[src/rtl/box_axis.sv]
// rtl/box_axis.sv - one axis of the bouncing box: position ping-pongs between 0 and LIMIT
module box_axis #(
   parameter int LIMIT = 1216,
   parameter int WIDTH = 11
) (
   input  logic             pix_clk,
   input  logic             reset_n,
   input  logic             step,
   output logic [WIDTH-1:0] pos
);
   localparam logic [WIDTH-1:0] LIM = WIDTH'(LIMIT);

   logic dir_up;

   // Turning around moves one step back immediately, so the end positions are held for one frame only.
   always_ff @(posedge pix_clk or negedge reset_n) begin
      if (!reset_n) begin
         pos    <= '0;
         dir_up <= 1'b1;
      end else if (step) begin
         if (dir_up) begin
            if (pos == LIM) begin
               dir_up <= 1'b0;
               pos    <= LIM - 1'b1;
            end else begin
               pos <= pos + 1'b1;
            end
         end else begin
            if (pos == '0) begin
               dir_up <= 1'b1;
               pos    <= WIDTH'(1);
            end else begin
               pos <= pos - 1'b1;
            end
         end
      end
   end

endmodule

[config.mk]
export PLATFORM = ihp-sg13g2
export DESIGN_NAME = box_axis
export DESIGN_NICKNAME = d
export VERILOG_FILES = /design/src/rtl/box_axis.sv
export SDC_FILE = /design/constraint.sdc
export NUM_CORES = 1
export LEC_CHECK = 0
export ABC_CLOCK_PERIOD_IN_PS = 1300
export BUFFER_PORTS_ARGS = -buffer_cell sg13g2_buf_2
export CORE_AREA = 35 35 98 101
export CTS_CLUSTER_SIZE = 6
export DETAILED_ROUTE_END_ITERATION = 6
export DIE_AREA = 0 0 133 136
export PLACE_DENSITY = 0.63
export SYNTH_ARGS = -nofsm -noshare
export SYNTH_HDL_FRONTEND = slang
export SYNTH_SLANG_ARGS = --single-unit
[constraint.sdc]
create_clock -name pix_clk -period 1.3 [get_ports pix_clk]
set_input_delay 0.26 -clock pix_clk [delete_from_list [all_inputs] [get_ports pix_clk]]
set_output_delay 0.26 -clock pix_clk [all_outputs]
set_load 0.05 [all_outputs]
* After elaboration in Yosys (flattened, before gate mapping)
Cells that the tools add are included.
Word-level totals: input port bits 3, output and inout bits 11, logic and storage cells 12, register bits 12
Operators by class: add/sub/neg operators 2, mux-type cells 6, reductions and logical operators 1, eq/ne operators 1
Operator list (count):
- $mux 11 | 3
- $add 11x1->11 const B | 1
- $eq 11x11->1 const B | 1
- $logic_not 11->1 | 1
- $sub 11x1->11 const B | 1
- $mux 1 | 3

* Depth between registers and ports, before layout
Gate-level depths: netlist of the first run.
depth after elaboration 3, gate-level depth with buffers 5, gate-level depth less buffers 4

* Least setup slack after synthesis of the first run
No wires, ideal clock.
path type flip-flop to flip-flop, from register pos[0], to register pos[7], buffers on the path 1, arrival 1.082 ns, setup time 0.127 ns, period minus slack after synthesis 1.210 ns, required time 1.173 ns, stages on the path, launching flop included 6, path slack 0.090 ns, cells stage by stage dfrbpq_1 > buf_2 > or4_1 > nor3_1 > mux2_1 > o21ai_1
Between the ends: cells in the longest elaborated chain, start to end 3, elaborated cells between the ends (all ways) 7, classes of those cells 2 x add/sub; 1 x eq/ne; 3 x mux; 1 x reduce/logical
Ends and longest elaborated chain:
- from (decl) | line 9 | output logic [WIDTH-1:0] pos
- from (signal assigned) | line 24 | pos <= LIM - 1'b1;
- from (signal assigned) | line 26 | pos <= pos + 1'b1;
- from (signal assigned) | line 33 | pos <= pos - 1'b1;
- $sub 11x1->11, or another cell as far along | line 33
- $mux 11 (on tied branches) | line 29, 22
- $mux 11 * | line 21 | if (dir_up) begin
Mark *: on every way between the ends. The rest lies on a longest branch, timed or not. A chain may end at the register's enable or synchronous reset.

* Worst setup path in the final report of the first run
from register pos[1], to register pos[8]
Same word-level chain as after synthesis.

==> out/metrics.csv, run 1 <==
metric,value,unit
outcome,finished clean,
netlist_area,1814,µm²
hold_viol_final,0,
worstSkewPairLatency,0.17,ns
htree_levels,1,
hold_ws,0.3365,ns
ys_types,30,
top_level_ports,14,
final-seq-area,587.9,µm²
netlist_instances,130,
drive_gt1_share,12.26,%
postCtsSetupBuffers,0,
yosys_warnings,1,
drv_fanout,0,
cts_buffer_depth,2,
utilization,53.05,%
final_common_cell,buf_1,
fp.dieArea,18090,µm²
nets,160,
finalSetupTns,0,ns
root_buffer,buf_2,
diodes,0,
globalRouteOverflowTotal,0,
crit_family,simple AND/OR/NAND/NOR gates,
final_max_slew_viol_count,0,
routed_wl,4089,µm
clkSlewWorstSetupHoldPaths,0.07,ns
setup_viol,0,
cts.repair.resized,0,
via_per_inst,6.974,
cts.sink_count,12,
max_freq,0.9073,GHz
cp-end-kind,register,
cp-start-kind,register,
antenna_found_initial,0,
start_util,47.71,%
leakagePower,115.9,nW
rsz0062_at_grt,no,
slew_headroom,87.48,%
antenna_left,0,
rows,16,
worst_pin_slew,0.3138,ns
num_vias,1081,
crit_arrival,1.15,ns
synth_nets,133,
synth_seq_area_share,32.40,%
crit_fanout,7,
gp_congestion,0.4687,
period_share,84.79,%
grt_max_degree,9,
die_h,136,µm
crit_type,reg2reg,
worst_ep_required_time,1.35,ns
finalPower,1.660,mW
hp-class,in2async,
grt_pass1_vias,1047,
cts_buffers,3,
max_stage_delay,0.25,ns
ir_worst_vdd,0.009165,V
routedWlPerCell,26.38,µm
syn_to_final_growth,11.20,%
drv_cap,0,
drt-initial-drc-count,86,
synth-seq-cells,12,
period_minus_slack,1.102,ns
nWellTaps,0,
avgSynthCellArea,13.96,µm²
cts_hold_buf,0,
multiInputGateArea,1123,µm²
finalClockSkew,0.0008061,ns
drc,0,
dp_hpwl,3174,µm
p_per_area,822.9,nW/µm²
cts_tree,done,
grt_pass1_wl,6285,µm
track_usage,3.022,%
layout_common_cells,"17 x buf_1, 16 x buf_2, 12 x dfrbpq_1",
first_pass_iters,4,
path_buf_inv,1,
n_fill_cell,234,
die_w,133,µm
slowest_stage,dfrbpq_1,
port_buffers,13,
core-area,3803,µm²
cp_cell_sequence,nor4_2 -> buf_1 -> nand4_1 -> mux4_1 -> o21ai_1,
layout make-up:
class,count,share of cell area (%)
inverter,7,1.888
multi-input combinational,103,55.67
clock buffer,3,1.349
sequential,12,29.14
timing repair buffer,30,11.96
metrics by stage:
step | worst slack (ns) | cells | cell area (µm²)
final | 0.1978 | 155 | 2018
after global routing | 0.1194 | 155 | 2018
after CTS | 0.2032 | 155 | 2018
after detailed placement | 0.2309 | 152 | 1990
after global placement | 0.2399 | 152 | 1990
after floorplan | 0.09050 | 130 | 1814
state kept, by name (all words and copies together), names as in the netlist:
name / count
dir_up: 1
pos: 11
cells by family after synthesis:
logic type,Yosys count,share of synthesized area (%)
compound gates,33,19.80
buf+inv,15,5.700
xor+xnor,2,1.600
flops,12,32.40
mux,5,6.100
simple gates,63,34.40
synthesized netlist by cell type:
| master | instances | area (µm²) |
|---|---|---|
| buf_2 | 4 | 36.29 |
| nand4_1 | 5 | 54.43 |
| and4_1 | 3 | 43.55 |
| a221oi_1 | 7 | 101.6 |
| a22oi_1 | 2 | 21.70 |
| buf_1 | 4 | 29.03 |
| nor4_2 | 2 | 43.55 |
| inv_1 | 7 | 38.10 |
| or2_1 | 2 | 18.14 |
| a21oi_1 | 10 | 90.72 |
| nor3_1 | 3 | 27.22 |
| nand3_1 | 7 | 63.50 |
| and2_1 | 5 | 45.36 |
| xnor2_1 | 1 | 14.52 |
| or3_1 | 2 | 25.40 |
| mux2_1 | 4 | 72.58 |
| nor2_1 | 9 | 65.32 |
| nor2b_1 | 2 | 18.14 |
| nand2b_1 | 3 | 27.22 |
| xor2_1 | 1 | 14.52 |
| nand2_1 | 11 | 79.83 |
| and3_1 | 2 | 25.40 |
| nand3b_1 | 2 | 25.40 |
| nor4_1 | 2 | 21.77 |
| mux4_1 | 1 | 38.10 |
| or4_1 | 2 | 29.03 |
| a21o_1 | 5 | 63.50 |
| dfrbpq_1 | 12 | 587.9 |
| nor2_2 | 1 | 10.89 |
| o21ai_1 | 9 | 81.65 |
report_power, final:
part | internal, mW | switching [mW] | total [mW]
sequential | 0.641 | 0.121 | 0.761
clock | 0.0463 | 0.0755 | 0.122
combinational | 0.270 | 0.507 | 0.777
total | 0.957 | 0.703 | 1.66
final timing paths:
kind | slack [ns] | to | startpoint | depth (start not counted)
max in group asynchronous | 0.71 | pos[5] | reset_n | 2
min in group pix_clk | 0.38 | pos[8] | step | 3
min reg2reg | 0.40 | pos[10] | pos[10] | 2
max reg2reg | 0.20 | pos[8] | pos[1] | 5
min | 0.34 | pos[1] | reset_n | 1
max | 0.20 | pos[8] | pos[1] | 5
per-layer routing:
layer | vias up | wire (µm) | global-route usage, %
Metal1 | 541 | - | -
Metal2 | 502 | 2174 | 7.911
Metal3 | 36 | 1712 | 4.573
Metal4 | 2 | 189 | 0
Metal5 | - | 12 | 0
Power figures use the tool's default switching activity.
==> run 2: changes to the inputs <==
ABC_AREA = 1   (was unset)
ABC_CLOCK_PERIOD_IN_PS = 1100   (was 1300)
PLACE_DENSITY = 0.57   (was 0.63)
clock period = 1.1 ns   (was 1.3 ns; I/O delays follow)
==> run 2 against run 1 <==
  * The run now ends with negative setup slack unresolved
  * Final cell count up 10%
  * Wire length is 15% lower
  * Register-to-register slack worse by 0.27 ns
  * Via count decreased by 15%
  * Largest cell class unchanged
  * Largest power group unchanged
  * Total power increased by 36%
  * Synthesized cell count shrank 6.2%
  * Worst hold slack worse by 0.13 ns
==> out/metrics.csv, run 2 <==
metric,value,unit
finalClockSkew,0.01917,ns
die_h,136,µm
layout_common_cells,"31 x nand2_1, 30 x buf_1, 19 x buf_2",
p_per_area,1115,nW/µm²
crit_type,reg2reg,
antenna_found_initial,0,
cts_buffers,3,
clkSlewWorstSetupHoldPaths,0.07,ns
diodes,0,
rows,16,
largestRegisters,"pos: 11 flops, dir_up: 1 flops",
rsz0062_at_grt,yes,
finalSetupTns,-0.3980,ns
regToRegSetupSlack,-0.08,ns
n_fill_cell,247,
reg2reg_from,pos[1],
crit_arrival,1.24,ns
ys_types,22,
routed_wl,3483,µm
ys_top_cells_by_area,"dfrbpq_1 38%, nand2_1 15%, xnor2_1 7.4%",
regMostFlops,pos,
period_minus_slack,1.177,ns
finalPower,2.252,mW
setup_viol,10,
hold_viol_final,0,
synth_seq_area_share,37.50,%
root_buffer,buf_2,
fin_ws,-0.07707,ns
leakagePower,117.2,nW
drt-initial-drc-count,34,
worst_pin_slew,0.1490,ns
avgSynthCellArea,12.85,µm²
dp_hpwl,2746,µm
nets,175,
grt_pass1_wl,5241,µm
largest_reg_flops,11,
violations,negative setup slack,
syn_to_final_growth,28.82,%
r2r-end,pos[9],
ir_worst_vdd,0.01343,V
synth-seq-cells,12,
cts_buffer_depth,2,
yosys_warnings,1,
routedWlPerCell,20.37,µm
drv_cap,0,
crit_fanout,4,
track_usage,2.551,%
grt_max_degree,9,
cts_hold_buf,0,
drc,0,
start_util,41.22,%
period_share,107.0,%
synthFlopType,dfrbpq_1,
num_vias,922,
synth_nets,125,
via_per_inst,5.392,
nWellTaps,0,
port_buffers,13,
final_max_slew_viol_count,0,
hold_ws,0.2090,ns
netlist_area,1568,µm²
cts_tree,done,
synth_most_common_cell,nand2_1,
antenna_left,0,
cp-start-kind,register,
utilization,53.10,%
drive_gt1_share,26.90,%
worstSkewPairLatency,0.19,ns
core-area,3803,µm²
worstRegToRegCells,10,
max_freq,0.8496,GHz
grt_pass1_vias,913,
die_w,133,µm
critPathLaunch,pos[1],
hp-class,in2reg,
synth.largest_area_cell,dfrbpq_1,
fp.dieArea,18090,µm²
endpoint,pos[9],
gp_congestion,0.4866,
cp-end-kind,register,
worst_ep_required_time,1.16,ns
worstHoldStart,step,
final_common_cell,nand2_1,
first_pass_iters,4,
outcome,"finished, violations left",
yosys.area.top_type_share,37.50,%
cts.sink_count,12,
top_level_ports,14,
htree_levels,1,
synth.top_cells.by_count,"33 x nand2_1, 12 x dfrbpq_1, 12 x inv_1, 12 x nor2_1, 9 x a21oi_1",
globalRouteOverflowTotal,0,
slew_headroom,94.06,%
netlist_instances,122,
drv_fanout,0,
run 2: through the flow:
step           instance area [µm²]  setup WS, ns  std cells
5_1_grt                       2019       -0.1530        171
3_5_place_dp                  1845      -0.06458        156
3_3_place_gp                  1845      0.007322        156
6_report                      2019      -0.07707        171
4_1_cts                       1954      -0.04445        166
2_1_floorplan                 1582      -0.08996        122
run 2: cell families (layout without fill, tap and decap cells):
group / count (synthesis) / in the layout / synth area share, %
compound gates: 18 / 18 / 11.22
buf+inv: 15 / 64 / 6.598
xor+xnor: 10 / 10 / 9.260
flops: 12 / 12 / 37.50
simple gates: 67 / 67 / 35.42
run 2: critical path, cell delays in order (launching register included):
cell and delay [ns]:
dfrbpq_2 0.21, nor2_2 0.08, buf_1 0.08, nand4_1 0.14, nor3_1 0.14, buf_2 0.11
nand3_1 0.10, nand2_1 0.07, nand2_2 0.05, nand2_2 0.03, a21oi_2 0.05
run 2: where the power goes:
| part | switching (mW) | internal, mW | total (mW) |
|---|---|---|---|
| combinational | 0.739 | 0.430 | 1.17 |
| clock | 0.105 | 0.0651 | 0.171 |
| sequential | 0.0931 | 0.819 | 0.912 |
| total | 0.937 | 1.31 | 2.25 |
run 2: layout make-up:
cell class	instances	area (µm²)	area share, %
repair buffers	47	384.7	19.05
clock buffers	4	34.47	1.707
inverters	13	76.20	3.774
multi-input cells	95	927.2	45.91
flip-flops and latches	12	596.9	29.56
run 2: how the worst min path moves through the flow:
| stage | to | slack, ns | cells after the start |
|---|---|---|---|
| 6_report | pos[0] | 0.21 | 2 |
| 2_1_floorplan | dir_up | 0.32 | 0 |
| 3_3_place_gp | pos[3] | 0.30 | 2 |
| 3_5_place_dp | pos[3] | 0.30 | 2 |
| 4_1_cts | pos[0] | 0.21 | 2 |
| 5_1_grt | pos[0] | 0.20 | 2 |
run 2: per-layer routing:
metal	vias up	GRT usage, %	wire, µm
Metal1	503	-	-
Metal2	409	5.705	1831
Metal3	10	4.612	1622
Metal4	0	0	29
Metal5	-	0	0
run 2: repair_timing:
item / in CTS / in global routing
gates resized for setup: 4 / 8
setup endpoints to repair: 11 / 11
pin swaps: 5 / 9
setup buffers: 6 / 5
==> run 3: changes to the inputs <==
MAX_ROUTING_LAYER = Metal4   (was unset)
REMOVE_ABC_BUFFERS = 1   (was unset)
==> run 3 against run 2 <==
  * Via count grew 2.4%
  * Critical endpoint is now pos[5]
  * Cell area shrank 1.7%
  * The flow still finishes with violations (negative setup slack)
  * First-iteration DRC count grew 100%
  * Sequential cell count is the same
  * Maximum frequency grew 1.1%
  * Non-clock buffer count grew 2
  * Die area is the same
  * Largest cell class unchanged
  * Setup slack gained 0.013 ns
  * Register-to-register slack is essentially flat
  * Final cell count grew 0.58%
==> out/metrics.csv, run 3 (same netlist as run 2, synthesis figures left out) <==
metric,value,unit
antenna_left,0,
fp.dieArea,18090,µm²
drv_fanout,0,
die_w,133,µm
nWellTaps,0,
slowest_stage,dfrbpq_2,
largestRegisters,"pos: 11 flops, dir_up: 1 flops",
cts_tree,done,
ir_worst_vdd,0.01044,V
crit_fanout,5,
routed_wl,3480,µm
drc,0,
crit_family,simple AND/OR/NAND/NOR gates,
drive_gt1_share,22.09,%
finalClockSkew,0.006544,ns
violations,negative setup slack,
max_stage_delay,0.22,ns
grt_pass1_wl,5328,µm
regMostFlops,pos,
nets,177,
r2r-end,pos[5],
final-seq-area,593.3,µm²
metal3_length,1730,µm
num_vias,944,
period_minus_slack,1.164,ns
leakagePower,120.2,nW
cp-start-kind,register,
max_freq,0.8589,GHz
globalRouteOverflowTotal,0,
multiInputGateArea,903.6,µm²
grt_max_degree,9,
layout_common_cells,"32 x buf_1, 31 x nand2_1, 20 x buf_2",
regToRegSetupSlack,-0.06,ns
root_buffer,buf_2,
drt-initial-drc-count,68,
outcome,"finished, violations left",
start_util,41.22,%
gp_congestion,0.5918,
p_per_area,1128,nW/µm²
slew_headroom,87.96,%
highest_layer,Metal4,
antenna_found_initial,0,
period_share,105.8,%
finalSetupTns,-0.5118,ns
stdcell_area,1985,µm²
cp_cell_sequence,nor2_2 -> nand3_1 -> nor3_2 -> nand3_1 -> nor3_2 -> a21oi_2 -> nand2_1 -> nand2_1,
hold_viol_final,0,
wl_metal2,1697,µm
first_pass_iters,4,
worstRegToRegCells,8,
clkSlewWorstSetupHoldPaths,0.08,ns
fin_ws,-0.06431,ns
top_level_ports,14,
worst_ep_required_time,1.17,ns
core-area,3803,µm²
cp-end-kind,register,
routedWlPerCell,20.23,µm
cts_buffers,3,
dp_hpwl,2694,µm
metal4_length,53,µm
cts.sink_count,12,
crit_arrival,1.24,ns
hp-class,in2async,
worstSkewPairLatency,0.17,ns
setup_viol,11,
port_buffers,13,
cts_hold_buf,0,
grt_pass1_vias,900,
place_ws,-0.05433,ns
largest_reg_flops,11,
diodes,0,
htree_levels,1,
track_usage,3.583,%
worst_pin_slew,0.3019,ns
rsz0062_at_grt,yes,
n_fill_cell,238,
via_per_inst,5.488,
placed_area,1845,µm²
rows,16,
path_buf_inv,0,
drv_cap,0,
crit_type,reg2reg,
final_common_cell,buf_1,
die_h,136,µm
final_max_slew_viol_count,0,
reg2reg_from,pos[0],
cts_buffer_depth,2,
syn_to_final_growth,26.62,%
==> run 3: where the power goes <==
group	switching, mW	internal (mW)	total [mW]
combinational	0.738	0.437	1.17
clock	0.0994	0.0551	0.155
sequential	0.0975	0.813	0.911
==> run 3: what timing repair did <==
action	CTS	global route
pin swaps	0	12
setup endpoints to repair	10	11
resized for setup	3	9
cloned	0	0
setup buffers	6	4
hold endpoints to repair	0	0
==> run 3: worst max path at each step <==
stage	from	to	slack (ns)	cells after the start
global route	pos[0]	pos[2]	-0.17	8
CTS	pos[0]	pos[4]	-0.02	8
finish	pos[0]	pos[5]	-0.06	8
floorplan	pos[0]	pos[10]	-0.21	8
global placement	pos[0]	pos[5]	-0.02	8
detailed placement	pos[0]	pos[4]	-0.05	8
==> run 3: final cells by class <==
| cell class | instances | area share [%] |
|---|---|---|
| multi-input combinational | 95 | 45.52 |
| sequential | 12 | 29.89 |
| clock buffer | 3 | 1.371 |
| timing repair buffer | 49 | 19.47 |
| inverter | 13 | 3.748 |
==> run 3: routing by layer <==
metal	vias to the layer above	global-route usage (%)
Metal5	-	-
Metal4	0	0
Metal3	12	4.788
Metal2	426	5.603
Metal1	506	-
==> run 3: stage by stage <==
step,std cells,total power [mW],utilization (%),hold slack [ns]
floorplan,120,1.652,-,0.2932
global placement,159,2.025,48.52,0.3330
detailed placement,159,2.029,48.52,0.3355
CTS,168,2.214,50.72,0.2672
global route,172,2.393,52.19,0.2615
finish,172,2.240,52.19,0.2672
